$ cat src/rtl/cpu_controller_p_if.sv
// Control bus between the CPU controller and the datapath/memory side.
// The master modport is the controller; the slave modport is the datapath.
interface cpu_controller_p_if #(
    parameter int CNT_W = 16
);
    logic             start;
    logic [2:0]       opcode;
    logic [1:0]       ALU_op;
    logic             mem_rdy;

    logic             waiting;
    logic [1:0]       reg_sel;
    logic [1:0]       wb_sel;
    logic             w_en;
    logic             en_A;
    logic             en_B;
    logic             en_C;
    logic             en_status;
    logic             sel_A;
    logic             sel_B;
    logic             mem_req;
    logic             mem_we;
    logic             halted;
    logic             err;
    logic [CNT_W-1:0] instr_count;

    modport master (
        input  start, opcode, ALU_op, mem_rdy,
        output waiting, reg_sel, wb_sel, w_en, en_A, en_B, en_C, en_status,
               sel_A, sel_B, mem_req, mem_we, halted, err, instr_count
    );

    modport slave (
        output start, opcode, ALU_op, mem_rdy,
        input  waiting, reg_sel, wb_sel, w_en, en_A, en_B, en_C, en_status,
               sel_A, sel_B, mem_req, mem_we, halted, err, instr_count
    );
endinterface

$ cat src/rtl/cpu_controller_p.sv
// Multi-cycle controller for the lab CPU: ALU/MOV/LDR/STR/HALT sequencing,
// memory ready handshake with timeout, sticky halt/error and retired count.
module cpu_controller_p #(
    parameter int MEM_TIMEOUT = 16,
    parameter int CNT_W       = 16
) (
    input logic               clk,
    input logic               rst,
    cpu_controller_p_if.master bus
);
    localparam int TW = (MEM_TIMEOUT > 1) ? $clog2(MEM_TIMEOUT) : 1;
    localparam logic [TW-1:0] T_LAST = TW'(MEM_TIMEOUT - 1);

    localparam logic [2:0] OP_ALU  = 3'b101;
    localparam logic [2:0] OP_MOV  = 3'b110;
    localparam logic [2:0] OP_LDR  = 3'b011;
    localparam logic [2:0] OP_STR  = 3'b100;
    localparam logic [2:0] OP_HALT = 3'b111;

    localparam logic [3:0] S_WAIT   = 4'd0;
    localparam logic [3:0] S_WIMM   = 4'd1;
    localparam logic [3:0] S_LOAD_A = 4'd2;
    localparam logic [3:0] S_LOAD_B = 4'd3;
    localparam logic [3:0] S_EXEC   = 4'd4;
    localparam logic [3:0] S_WB     = 4'd5;
    localparam logic [3:0] S_ADDR   = 4'd6;
    localparam logic [3:0] S_MEM    = 4'd7;
    localparam logic [3:0] S_WBM    = 4'd8;
    localparam logic [3:0] S_HALT   = 4'd9;
    localparam logic [3:0] S_ERR    = 4'd10;

    logic [3:0]       state, state_n;
    logic [2:0]       op_q;
    logic [1:0]       alu_q;
    logic [TW-1:0]    tcnt;
    logic [CNT_W-1:0] count;
    logic             retire;
    logic             is_mem, is_str, is_cmp, is_mov;

    assign is_str = (op_q == OP_STR);
    assign is_mem = (op_q == OP_LDR) || is_str;
    assign is_cmp = (op_q == OP_ALU) && (alu_q == 2'b01);
    assign is_mov = (op_q == OP_MOV);

    // The WAIT decode uses the live opcode; later states use the latched copy.
    always_comb begin
        state_n = state;
        retire  = 1'b0;
        case (state)
            S_WAIT: begin
                if (bus.start) begin
                    case (bus.opcode)
                        OP_MOV:         state_n = (bus.ALU_op == 2'b10) ? S_WIMM : S_LOAD_B;
                        OP_ALU:         state_n = (bus.ALU_op == 2'b11) ? S_LOAD_B : S_LOAD_A;
                        OP_LDR, OP_STR: state_n = S_LOAD_A;
                        OP_HALT:        state_n = S_HALT;
                        default:        state_n = S_ERR;
                    endcase
                end
            end
            S_WIMM, S_WB, S_WBM: begin
                state_n = S_WAIT;
                retire  = 1'b1;
            end
            S_LOAD_A: state_n = is_mem ? S_ADDR : S_LOAD_B;
            S_LOAD_B: state_n = is_str ? S_MEM : S_EXEC;
            S_EXEC: begin
                if (is_cmp) begin
                    state_n = S_WAIT;
                    retire  = 1'b1;
                end else begin
                    state_n = S_WB;
                end
            end
            S_ADDR: state_n = is_str ? S_LOAD_B : S_MEM;
            S_MEM: begin
                // A ready on the final allowed cycle still counts as success.
                if (bus.mem_rdy) begin
                    if (is_str) begin
                        state_n = S_WAIT;
                        retire  = 1'b1;
                    end else begin
                        state_n = S_WBM;
                    end
                end else if (tcnt == T_LAST) begin
                    state_n = S_ERR;
                end
            end
            S_HALT:  state_n = S_HALT;
            S_ERR:   state_n = S_ERR;
            default: state_n = S_ERR;
        endcase
    end

    always_ff @(posedge clk or posedge rst) begin
        if (rst) begin
            state <= S_WAIT;
            op_q  <= '0;
            alu_q <= '0;
            tcnt  <= '0;
            count <= '0;
        end else begin
            state <= state_n;
            if (state == S_WAIT && bus.start) begin
                op_q  <= bus.opcode;
                alu_q <= bus.ALU_op;
            end
            if (state != S_MEM) begin
                tcnt <= '0;
            end else if (!bus.mem_rdy) begin
                tcnt <= tcnt + TW'(1);
            end
            if (retire && count != '1) begin
                count <= count + CNT_W'(1);
            end
        end
    end

    always_comb begin
        bus.waiting   = 1'b0;
        bus.reg_sel   = 2'b00;
        bus.wb_sel    = 2'b00;
        bus.w_en      = 1'b0;
        bus.en_A      = 1'b0;
        bus.en_B      = 1'b0;
        bus.en_C      = 1'b0;
        bus.en_status = 1'b0;
        bus.sel_A     = 1'b0;
        bus.sel_B     = 1'b0;
        bus.mem_req   = 1'b0;
        bus.mem_we    = 1'b0;
        bus.halted    = 1'b0;
        bus.err       = 1'b0;
        case (state)
            S_WAIT: bus.waiting = 1'b1;
            S_WIMM: begin
                bus.reg_sel = 2'b10;
                bus.wb_sel  = 2'b10;
                bus.w_en    = 1'b1;
            end
            S_LOAD_A: begin
                bus.reg_sel = 2'b10;
                bus.en_A    = 1'b1;
            end
            S_LOAD_B: begin
                bus.reg_sel = is_str ? 2'b01 : 2'b00;
                bus.en_B    = 1'b1;
            end
            S_EXEC: begin
                bus.sel_A     = is_mov;
                bus.en_C      = !is_cmp;
                bus.en_status = is_cmp;
            end
            S_WB: begin
                bus.reg_sel = 2'b01;
                bus.w_en    = 1'b1;
            end
            S_ADDR: begin
                bus.sel_B = 1'b1;
                bus.en_C  = 1'b1;
            end
            S_MEM: begin
                bus.mem_req = 1'b1;
                bus.mem_we  = is_str;
            end
            S_WBM: begin
                bus.reg_sel = 2'b01;
                bus.wb_sel  = 2'b01;
                bus.w_en    = 1'b1;
            end
            S_HALT:  bus.halted = 1'b1;
            S_ERR:   bus.err    = 1'b1;
            default: bus.err    = 1'b1;
        endcase
    end

    assign bus.instr_count = count;
endmodule
$ cat src/flat_wrapper.sv
// flat-port wrapper written by rule: the top's interface ports become plain ports
module cpu_controller_p_flat 
#(
    parameter int MEM_TIMEOUT = 16,
    parameter int CNT_W       = 16
)
  (clk, rst, bus_start, bus_opcode, bus_ALU_op, bus_mem_rdy, bus_waiting, bus_reg_sel, bus_wb_sel, bus_w_en, bus_en_A, bus_en_B, bus_en_C, bus_en_status, bus_sel_A, bus_sel_B, bus_mem_req, bus_mem_we, bus_halted, bus_err, bus_instr_count);
  cpu_controller_p_if #(.CNT_W(CNT_W)) bus_i ();
  input logic clk;
  input logic rst;
  input wire logic [$bits(bus_i.start)-1:0] bus_start;
  input wire logic [$bits(bus_i.opcode)-1:0] bus_opcode;
  input wire logic [$bits(bus_i.ALU_op)-1:0] bus_ALU_op;
  input wire logic [$bits(bus_i.mem_rdy)-1:0] bus_mem_rdy;
  output wire logic [$bits(bus_i.waiting)-1:0] bus_waiting;
  output wire logic [$bits(bus_i.reg_sel)-1:0] bus_reg_sel;
  output wire logic [$bits(bus_i.wb_sel)-1:0] bus_wb_sel;
  output wire logic [$bits(bus_i.w_en)-1:0] bus_w_en;
  output wire logic [$bits(bus_i.en_A)-1:0] bus_en_A;
  output wire logic [$bits(bus_i.en_B)-1:0] bus_en_B;
  output wire logic [$bits(bus_i.en_C)-1:0] bus_en_C;
  output wire logic [$bits(bus_i.en_status)-1:0] bus_en_status;
  output wire logic [$bits(bus_i.sel_A)-1:0] bus_sel_A;
  output wire logic [$bits(bus_i.sel_B)-1:0] bus_sel_B;
  output wire logic [$bits(bus_i.mem_req)-1:0] bus_mem_req;
  output wire logic [$bits(bus_i.mem_we)-1:0] bus_mem_we;
  output wire logic [$bits(bus_i.halted)-1:0] bus_halted;
  output wire logic [$bits(bus_i.err)-1:0] bus_err;
  output wire logic [$bits(bus_i.instr_count)-1:0] bus_instr_count;
  assign bus_i.start = bus_start;
  assign bus_i.opcode = bus_opcode;
  assign bus_i.ALU_op = bus_ALU_op;
  assign bus_i.mem_rdy = bus_mem_rdy;
  assign bus_waiting = bus_i.waiting;
  assign bus_reg_sel = bus_i.reg_sel;
  assign bus_wb_sel = bus_i.wb_sel;
  assign bus_w_en = bus_i.w_en;
  assign bus_en_A = bus_i.en_A;
  assign bus_en_B = bus_i.en_B;
  assign bus_en_C = bus_i.en_C;
  assign bus_en_status = bus_i.en_status;
  assign bus_sel_A = bus_i.sel_A;
  assign bus_sel_B = bus_i.sel_B;
  assign bus_mem_req = bus_i.mem_req;
  assign bus_mem_we = bus_i.mem_we;
  assign bus_halted = bus_i.halted;
  assign bus_err = bus_i.err;
  assign bus_instr_count = bus_i.instr_count;
  cpu_controller_p #(.MEM_TIMEOUT(MEM_TIMEOUT), .CNT_W(CNT_W)) u_core (.clk(clk), .rst(rst), .bus(bus_i));
endmodule
$ cat config.mk
export PLATFORM = asap7
export DESIGN_NAME = cpu_controller_p_flat
export DESIGN_NICKNAME = d
export VERILOG_FILES = /design/src/rtl/cpu_controller_p_if.sv /design/src/rtl/cpu_controller_p.sv /design/src/flat_wrapper.sv
export SDC_FILE = /design/constraint.sdc
export NUM_CORES = 1
export LEC_CHECK = 0
export ABC_AREA = 1
export BUFFER_PORTS_ARGS = -buffer_cell BUFx2_ASAP7_75t_R
export CORE_MARGIN = 1.5
export CORE_UTILIZATION = 50
export CORNER = WC
export CTS_CLUSTER_DIAMETER = 30
export DETAILED_ROUTE_END_ITERATION = 8
export GPL_ROUTABILITY_DRIVEN = 0
export PLACE_DENSITY_LB_ADDON = 0.2
export SYNTH_ARGS = -nofsm -noshare
export SYNTH_HDL_FRONTEND = slang
export SYNTH_SLANG_ARGS = --single-unit
$ cat constraint.sdc
# times in ps, capacitances in fF
create_clock -name clk -period 475 [get_ports clk]
set_input_delay 95 -clock clk [delete_from_list [all_inputs] [get_ports clk]]
set_output_delay 95 -clock clk [all_outputs]
set_load 0.5 [all_outputs]
==> results of run 1 <==
==> state kept, by name (all words and copies together) (netlist names) <==
register / flops
u_core.state: 4
u_core.bus.instr_count: 16
u_core.alu_q: 2
u_core.tcnt: 4
u_core.op_q: 3
==> worst max path at each step <==
| stage | from | cells after the start | slack [ps] | end |
|---|---|---|---|---|
| floorplan | u_core.state[0] | 8 | 50 | u_core.bus.instr_count[12] |
| global placement | u_core.state[3] | 7 | 31 | u_core.bus.instr_count[0] |
| detailed placement | u_core.state[0] | 7 | 30 | u_core.bus.instr_count[0] |
| CTS | u_core.state[1] | 6 | -8 | bus_reg_sel[0] |
| global route | u_core.state[1] | 6 | -19 | bus_reg_sel[0] |
| finish | u_core.state[1] | 6 | -8 | bus_reg_sel[0] |
==> cells in the final DEF (no fill, tap or decap), drive strengths merged, types with 2 or more instances in the layout <==
cell / instances
DFFASRHQN: 29
XOR2: 12
NAND3: 7
INV: 47
AO21: 12
NOR3: 3
NOR2: 32
OAI21: 29
OA21: 5
AOI211: 2
AOI21: 8
AND3: 8
AND2: 14
AND4: 2
BUF: 64
NAND2: 22
TIEHI: 29
OAI22: 2
==> power by group through the flow <==
stage                     Sequential, W  Combinational, W  Clock [W]
after floorplan               0.0000759          0.000133          0
after global placement        0.0000769          0.000156          0
after detailed placement      0.0000772          0.000156          0
after CTS                     0.0000740          0.000172  0.0000382
after global routing          0.0000751          0.000192  0.0000398
final                         0.0000740          0.000182  0.0000376
==> stage by stage <==
| step | setup WS, ps | cells |
|---|---|---|
| 6_report | -7.51 | 389 |
| 3_5_place_dp | 29.8 | 364 |
| 3_3_place_gp | 30.8 | 364 |
| 5_1_grt | -19.2 | 389 |
| 2_1_floorplan | 49.7 | 269 |
| 4_1_cts | -8.07 | 379 |
==> timing repair <==
item,CTS,global route
resized for setup,9,5
pin swaps,6,8
gates cloned,0,0
setup buffers,7,10
setup endpoints to repair,6,8
==> Yosys cell counts <==
cell,count
AOI211x1,2
NOR3x2,2
AOI21x1,8
NAND3x1,5
INVx2,10
BUFx12f,1
OAI21x1,29
AND3x1,7
AND3x4,1
INVx1,34
OAI22x1,2
AND2x4,1
XNOR2x2,1
XOR2x2,12
OR3x1,1
AOI221x1,1
NOR2x2,6
AO21x1,12
OA21x2,5
INVx3,1
BUFx6f,1
NAND2x2,4
NAND2x1,18
NOR3x1,1
NAND3x2,2
BUFx3,1
AO221x1,1
AND4x1,2
NOR2x1,26
AND2x2,13
DFFASRHQNx1,29
TIEHIx1,1
BUFx2,1
==> metal layers <==
layer	part of all wire	wire length, µm
M2	0.40	242
M3	0.50	307
M4	0.077	47
M5	0.021	13
M6	0	0
M7	0	0
==> cell families (layout without fill, tap and decap cells) <==
group,after synthesis,after routing,synth area share
compound gates,60,60,0.211
xor+xnor,13,13,0.0641
buf+inv,49,111,0.0834
flops,29,29,0.338
other cells,1,29,0.00134
simple gates,89,89,0.302
==> final cells by class <==
type / count / area, µm²
clock buffers: 6 / 0.569
clock inverters: 2 / 0.146
fillers: 369 / 22.5
inverters: 45 / 2.22
multi-input cells: 162 / 19.1
flip-flops and latches: 29 / 11.0
well taps: 58 / 1.69
tie cells: 29 / 1.27
repair buffers: 58 / 4.46
==> critical path: cells and delay by family (launching register included) <==
family,cells,cell delay [ps]
flip-flops,1,119
AND/OR/NAND/NOR,2,74
buffers and inverters,3,71
AO/OA/AOI/OAI,1,49
==> results.py, run 1 <==
metrics = {
    "finish": {
        "fin_area_um2": 40.5,
        "antenna_cells": 0,
        "final_util": 0.642,
        "nets": 339,
        "syn_to_final_growth_pct": 24.4,
        "post_route_cells_drive_above_1_share": 0.396,
    },
    "global_routing": {
        "grt_max_degree": 30,
        "busiest_layer": "M2",
        "grt_pass1_wl_mm": 1.01,
        "grt_pass1_vias": 2125,
        "m2_usage": 0.134,
        "grtUsageTotal": 0.0621,
        "grt_use_m4": 0.0284,
        "grt_use_m3": 0.127,
        "overflow": 0,
    },
    "floorplanning": {
        "die_w_um": 11.1,
        "ioPinCount": 41,
        "dieArea_um2": 122,
        "fp-row-count": 29,
        "core-area_um2": 63.0,
        "initial_utilization": 0.516,
        "fp.dieH_um": 11.1,
    },
    "route": {
        "drt_iter0_drc": 56,
        "vias_per_cell": 5.87,
        "drc_errors": 0,
        "wl_per_cell_um": 1.57,
        "vias": 2283,
        "finalWirelength_um": 610,
        "first_pass_iters": 2,
        "drtAntennaViolNets": 0,
    },
    "clock_network": {
        "tritoncts": "built",
        "clkTransAtPathRegs_ps": 50,
        "htreeDepth": 2,
        "ctsHoldBuffers": 0,
        "max-clock-path-buffers": 2,
        "cts-root-buf": "BUFx2",
        "clk_latency_ps": 76,
        "cts_sinks": 29,
        "cts_buffers": 5,
    },
    "placed_design": {
        "io_buffers": 40,
        "dp_hpwl_um": 476,
        "dpl-instance-area_um2": 37.9,
    },
    "worst_hold_path": {
        "hp-class": "primary input to async pin",
    },
    "power_and_ir_drop": {
        "power_frac_comb": 0.620,
        "internal_power_w": 0.000157,
        "peakVddDrop_mv": 2.25,
        "clockPowerShare": 0.128,
        "p_per_area_nw_per_um2": 7260,
        "p_sw_w": 0.000136,
        "finalPower_w": 0.000294,
        "seqPwrFrac": 0.252,
        "switching_share": 0.463,
        "power.leakage_nw": 462,
    },
    "sta": {
        "fmax_mhz": 2070,
        "fin_skew_ps": 8.28,
        "finalCritPeriodShare": 1.02,
        "min_period_ps": 483,
        "setup_ws_ps": -7.51,
        "rsz0062_at_grt": "true",
        "finalHoldViolations": 0,
        "finalSetupTns_ps": -7.51,
        "slew_headroom": 0.364,
        "setup_violations": 1,
        "hold_slack_ps": 57.5,
        "finalMaxSlewViolations": 0,
        "tightestPinTransition_ps": 203,
    },
    "synthesis": {
        "synth_area_leader_cell": "DFFASRHQNx1",
        "synth_cells": 241,
        "yosysUniqueCellTypes": 33,
        "synth.area.top_cells": "DFFASRHQNx1, OAI21x1, NOR2x1, XOR2x2, NAND2x1",
        "syn-cell-area_um2": 32.5,
        "syn_area_per_cell_um2": 0.135,
        "ys_ff_latch": 29,
        "yosysTopAreaCellShare": 0.338,
        "ys_warn_count": 1,
        "synth_seq_area_share": 0.338,
    },
    "setup_path": {
        "cp.arrival_ps": 388,
        "critPathLaunchType": "register",
        "worst_path_max_delay_cell": "DFFASRHQNx1",
        "path_class": "register to output port",
        "critPathMaxFanout": 3,
        "worstPathCellList": "NAND2x1 > INVx2 > NAND2x2 > INVx2 > AO221x1 > BUFx3",
        "ff2ff_setup_slack_ps": 17,
        "cpPeakStageDelay_ps": 119,
        "reg2reg_from": "u_core.state[0]",
        "crit_top_cell": "INVx2",
        "critical_path_required_ps": 380,
        "end_kind": "output port",
        "r2r_cells": 10,
        "r2r_end": "u_core.bus.instr_count[9]",
    },
    "outcome": {
        "status": "finished, violations left",
        "violations": "setup timing",
    },
    "flow_run": {
        "cap_violations": 0,
    },
}
Power figures use the tool's default switching activity.
==> run 2, diff against run 1 <==
Settings changed: CORE_UTILIZATION 50 to 45, MAX_ROUTING_LAYER from default to M5.
==> run 2 against run 1 <==
Effect of this change: the flow now finishes without violations; flip-flop and latch count is the same; via count grew 1.0%; maximum frequency is 2.5% higher; critical path type unchanged; highest routed layer unchanged.
==> results.py, run 2 (synthesis gave the netlist of run 1 again) <==
metrics = {
    "setup_path": {
        "cp.arrival_ps": 376,
        "critPathBufInv": 3,
        "critPathLaunchType": "register",
        "reg2reg_from": "u_core.state[2]",
        "end_kind": "output port",
        "worstPathCellList": "INVx2 > NOR2x2 > BUFx6f > AO221x1 > BUFx3",
        "critical_path_required_ps": 380,
        "worst_path_max_delay_cell": "DFFASRHQNx1",
        "ff2ff_setup_slack_ps": 12,
        "r2r_cells": 10,
        "path_class": "register to output port",
        "critPathMaxFanout": 4,
        "crit_start": "u_core.state[3]",
        "critPathTopFamily": "flip-flops",
        "r2r_end": "u_core.bus.instr_count[11]",
        "cpPeakStageDelay_ps": 126,
    },
    "finish": {
        "largest_register_ffs": 16,
        "nets": 355,
        "final_common_cell": "BUFx2",
        "syn_to_final_growth_pct": 29.9,
        "antenna_cells": 0,
        "post_route_cells_drive_above_1_share": 0.421,
        "instances_no_fill": 409,
        "layout_common_cells": "BUFx2, INVx1, OAI21x1, DFFASRHQNx1, TIEHIx1",
    },
    "clock_network": {
        "cts_buffers": 5,
        "cts-root-buf": "BUFx2",
        "htreeDepth": 2,
        "ctsHoldBuffers": 0,
        "cts_sinks": 29,
        "clkTransAtPathRegs_ps": 44,
        "tritoncts": "built",
        "max-clock-path-buffers": 2,
        "clk_latency_ps": 77,
    },
    "sta": {
        "min_period_ps": 471,
        "fin_skew_ps": 8.44,
        "slew_headroom": 0.378,
        "finalCritPeriodShare": 0.991,
        "fmax_mhz": 2120,
        "finalHoldViolations": 0,
        "finalMaxSlewViolations": 0,
        "tightestPinTransition_ps": 199,
        "rsz0062_at_grt": "true",
        "setup_violations": 0,
    },
    "power_and_ir_drop": {
        "power.leakage_nw": 499,
        "p_per_area_nw_per_um2": 7610,
        "clockPowerShare": 0.137,
        "p_sw_w": 0.000140,
        "power_frac_comb": 0.633,
        "peakVddDrop_mv": 2.01,
        "switching_share": 0.435,
        "seqPwrFrac": 0.230,
        "internal_power_w": 0.000181,
        "finalPower_w": 0.000321,
    },
    "route": {
        "vias": 2306,
        "drtAntennaViolNets": 0,
        "drc_errors": 0,
        "first_pass_iters": 3,
        "wl_per_cell_um": 1.55,
        "vias_per_cell": 5.64,
        "finalWirelength_um": 632,
        "drt_iter0_drc": 56,
    },
    "flow_run": {
        "cap_violations": 0,
    },
    "floorplanning": {
        "dieArea_um2": 132,
        "core-area_um2": 71.0,
        "fp-row-count": 31,
        "fp.dieH_um": 11.5,
        "die_w_um": 11.5,
        "ioPinCount": 41,
        "initial_utilization": 0.458,
    },
    "outcome": {
        "status": "finished, final reports clean",
    },
    "global_routing": {
        "grt_pass1_wl_mm": 1.00,
        "grt_pass1_vias": 2187,
        "grt_max_degree": 30,
        "overflow": 0,
        "grtUsageTotal": 0.0752,
    },
    "placed_design": {
        "dp_hpwl_um": 477,
        "dp.cells": 368,
        "io_buffers": 40,
    },
    "worst_hold_path": {
        "hold_start": "bus_mem_rdy",
        "whs_endpoint": "u_core.tcnt[1]",
        "hp-class": "primary input to register",
        "hold_path_depth": 3,
    },
}
run 2: cell types whose count changed in the layout (fill, tap and decap cells not counted), moves of 2 or more:
cell,before,now
BUFx2,55,66
BUFx3,6,8
BUFx6f,2,5
INVx3,3,1
NAND2x2,5,7
run 2: routing by layer:
| layer | vias to the layer above | routed length, µm | track usage |
|---|---|---|---|
| M1 | 942 | - | - |
| M2 | 1245 | 238 | 0.123 |
| M3 | 94 | 321 | 0.118 |
| M4 | 25 | 53 | 0.0250 |
| M5 | 0 | 18 | 0.0163 |
| M6 | 0 | 0 | - |
| M7 | - | 0 | - |
run 2: worst reg2reg max path, stage delays in order (launching register included):
cell and delay (ps):
DFFASRHQNx1 118, BUFx3 44, NOR2x2 30, BUFx6f 34, NAND3x1 30, NOR2x2 35
NOR2x2 28, NAND2x2 37, BUFx2 39, NOR2x1 16, AOI21x1 21
run 2: what timing repair did:
action	4_1_cts	5_1_grt
hold endpoints to repair	0	0
pin swaps	3	12
resized for setup	10	6
gates cloned	0	1
setup buffers	7	25
setup endpoints to repair	6	21
run 2: area by class of cell:
cell class,count,area [µm²]
repair buffers,73,5.80
multi-input cells,163,19.3
flip-flops and latches,29,11.0
clock buffers,8,0.846
inverters,45,2.20
tie cells,29,1.27
well taps,62,1.81
fillers,428,28.7
run 2: how the worst max path moves through the flow:
stage / end / slack, ps / cells past startpoint
3_3_place_gp: u_core.bus.instr_count[0] / 29 / 7
3_5_place_dp: u_core.bus.instr_count[0] / 26 / 7
4_1_cts: bus_reg_sel[0] / -19 / 6
5_1_grt: bus_reg_sel[0] / -14 / 6
6_report: bus_reg_sel[0] / 4 / 5
2_1_floorplan: u_core.bus.instr_count[12] / 50 / 8
run 2: stage by stage:
step / instance area [µm²] / utilization / hold slack (ps) / setup WS [ps] / TNS, ps
6_report: 42.3 / 0.595 / 58.5 / 4.28 / 0
5_1_grt: 42.3 / 0.595 / 53.6 / -13.5 / -61.8
4_1_cts: 39.8 / 0.560 / 56.6 / -18.6 / -21.0
3_5_place_dp: 38.0 / 0.535 / 90.5 / 26.0 / 0
3_3_place_gp: 38.0 / 0.535 / 92.1 / 29.2 / 0
2_1_floorplan: 33.8 / - / 86.1 / 49.7 / 0
run 2: power by group through the flow:
stage,Clock (W),Sequential (W),Combinational (W)
6_report,0.0000442,0.0000738,0.000203
3_3_place_gp,0,0.0000768,0.000156
5_1_grt,0.0000469,0.0000749,0.000214
2_1_floorplan,0,0.0000759,0.000133
3_5_place_dp,0,0.0000772,0.000156
4_1_cts,0.0000450,0.0000739,0.000171
==> run 3, diff against run 2 <==
Clock period 475 ps to 399 ps, I/O delays scaled along.
==> run 3 against run 2 <==
Effect of this change: the run now ends with setup timing unresolved; die area did not move; clock power fell by 14%; via count rose by 4.6%; combinational power rose by 46%; global-route usage rose by 0.55 points; final cell count rose by 7.1%; critical path depth did not move; setup slack got worse by 77 ps; flip-flop and latch count did not move; non-clock buffer count rose by 28; highest routed layer unchanged.
==> results.py, run 3 (synthesis gave the netlist of run 1 again) <==
metrics = {
    "route": {
        "drc_errors": 0,
        "vias": 2413,
        "wl_per_cell_um": 1.51,
        "drtAntennaViolNets": 0,
        "drt_iter0_drc": 29,
        "drt-m2-wl_um": 239,
        "dr_wl_m3_um": 357,
        "dr_wl_m4_um": 43,
        "vias_per_cell": 5.51,
        "first_pass_iters": 3,
        "finalWirelength_um": 660,
    },
    "clock_network": {
        "clkTransAtPathRegs_ps": 42,
        "tritoncts": "built",
        "clk_latency_ps": 74,
        "max-clock-path-buffers": 2,
        "htreeDepth": 2,
        "cts_buffers": 5,
        "cts_sinks": 29,
        "cts-root-buf": "BUFx2",
    },
    "setup_path": {
        "reg2reg_from": "u_core.state[3]",
        "worstSetupEndpoint": "bus_reg_sel[0]",
        "path_class": "register to output port",
        "critical_path_required_ps": 319,
        "critPathLaunchType": "register",
        "r2r_end": "u_core.state[0]",
        "end_kind": "output port",
        "crit_start": "u_core.state[3]",
        "worstPathCellList": "BUFx3 > AND2x4 > AND2x2 > AO221x1 > BUFx3",
        "critPathBufInv": 2,
        "worst_path_max_delay_cell": "DFFASRHQNx1",
        "critPathMaxFanout": 4,
        "cp.arrival_ps": 392,
        "cpPeakStageDelay_ps": 125,
        "ff2ff_setup_slack_ps": -58,
        "r2r_cells": 12,
        "critPathTopFamily": "flip-flops",
        "crit_top_cell": "BUFx3",
        "path_depth": 5,
    },
    "sta": {
        "finalHoldViolations": 0,
        "finalCritPeriodShare": 1.18,
        "finalMaxSlewViolations": 0,
        "rsz0062_at_grt": "true",
        "min_period_ps": 471,
        "fin_skew_ps": 6.35,
        "slew_headroom": 0.377,
        "setup_ws_ps": -72.5,
        "tightestPinTransition_ps": 199,
        "fmax_mhz": 2120,
        "setup_violations": 41,
    },
    "finish": {
        "layout_common_cells": "BUFx2, OAI21x1, DFFASRHQNx1, TIEHIx1, INVx1",
        "largest_register_ffs": 16,
        "nFillCells": 382,
        "syn_to_final_growth_pct": 41.9,
        "instances_no_fill": 438,
        "antenna_cells": 0,
        "nets": 384,
        "post_route_cells_drive_above_1_share": 0.484,
        "final_common_cell": "BUFx2",
    },
    "power_and_ir_drop": {
        "p_per_area_nw_per_um2": 9120,
        "peakVddDrop_mv": 2.90,
        "finalPower_w": 0.000421,
        "power.leakage_nw": 622,
    },
    "floorplanning": {
        "fp.dieH_um": 11.5,
        "ioPinCount": 41,
        "initial_utilization": 0.458,
        "core-area_um2": 71.0,
        "fp-row-count": 31,
        "die_w_um": 11.5,
        "dieArea_um2": 132,
    },
    "global_routing": {
        "grtUsageTotal": 0.0807,
        "grt_max_degree": 30,
        "overflow": 0,
        "grt_pass1_wl_mm": 1.07,
        "grt_pass1_vias": 2318,
    },
    "placed_design": {
        "dp_hpwl_um": 513,
        "io_buffers": 40,
        "dp.cells": 399,
    },
    "outcome": {
        "violations": "setup timing",
        "status": "finished, violations left",
    },
    "flow_run": {
        "cap_violations": 0,
    },
    "worst_hold_path": {
        "hp-class": "primary input to async pin",
    },
}
## run 3: cell count changes in the layout (fill, tap and decap cells not counted), sizes merged
| cell | change |
|---|---|
| BUF | +28 |
| NAND2 | +1 |
## run 3: how the worst min path moves through the flow
| stage | startpoint | end | slack, ps | cells after the start |
|---|---|---|---|---|
| floorplan | u_core.bus.instr_count[15] | u_core.bus.instr_count[15] | 86 | 1 |
| finish | rst | u_core.bus.instr_count[4] | 48 | 2 |
| CTS | bus_start | u_core.state[0] | 47 | 3 |
| global route | bus_mem_rdy | u_core.tcnt[1] | 45 | 3 |
| global placement | u_core.alu_q[1] | u_core.alu_q[1] | 103 | 2 |
| detailed placement | u_core.alu_q[1] | u_core.alu_q[1] | 104 | 2 |
## run 3: where the power goes
group / total (W) / switching (W) / internal [W]
sequential: 0.0000869 / 0.0000134 / 0.0000735
combinational: 0.000296 / 0.000142 / 0.000154
clock: 0.0000378 / 0.0000221 / 0.0000156
## run 3: area by class of cell
class	count	area [µm²]	share of cell area
tie	29	1.27	0.0275
sequential	29	11.0	0.238
clock buffer	8	0.583	0.0126
multi-input combinational	164	19.8	0.430
inverter	45	2.29	0.0496
timing repair buffer	101	9.36	0.203
tap	62	1.81	0.0392
## run 3: repair_timing
action | CTS | global route
setup buffers | 16 | 15
setup endpoints to repair | 32 | 39
hold buffers | 0 | 0
pin swaps | 22 | 18
resized for setup | 50 | 28
cloned | 1 | 1
## run 3: worst reg2reg max path: stages, from the launching register on
cell and delay [ps]:
DFFASRHQNx1 119, BUFx3 43, AND2x4 34, BUFx6f 26
BUFx6f 22, AND2x4 29, BUFx3 26, BUFx6f 21
BUFx6f 22, INVx5 11, OAI22x1 28, AOI21x1 30
AOI21x1 20
## run 3: per-layer routing
layer,share of wire,track usage
M7,0,-
M6,0,-
M5,0.029,0.0166
M4,0.065,0.0166
M3,0.54,0.138
M2,0.36,0.128
## run 3: per-stage QoR
stage	utilization	hold WS (ps)	TNS [ps]	setup slack (ps)	instance area, µm²
after floorplan	-	86.1	-87.0	-8.70	33.8
after global placement	0.572	103	-28.7	-2.64	40.6
after detailed placement	0.572	104	-145	-12.2	40.6
after CTS	0.624	47.2	-1189	-78.1	44.3
after global routing	0.650	44.6	-2035	-91.8	46.1
final	0.650	48.2	-1422	-72.5	46.1
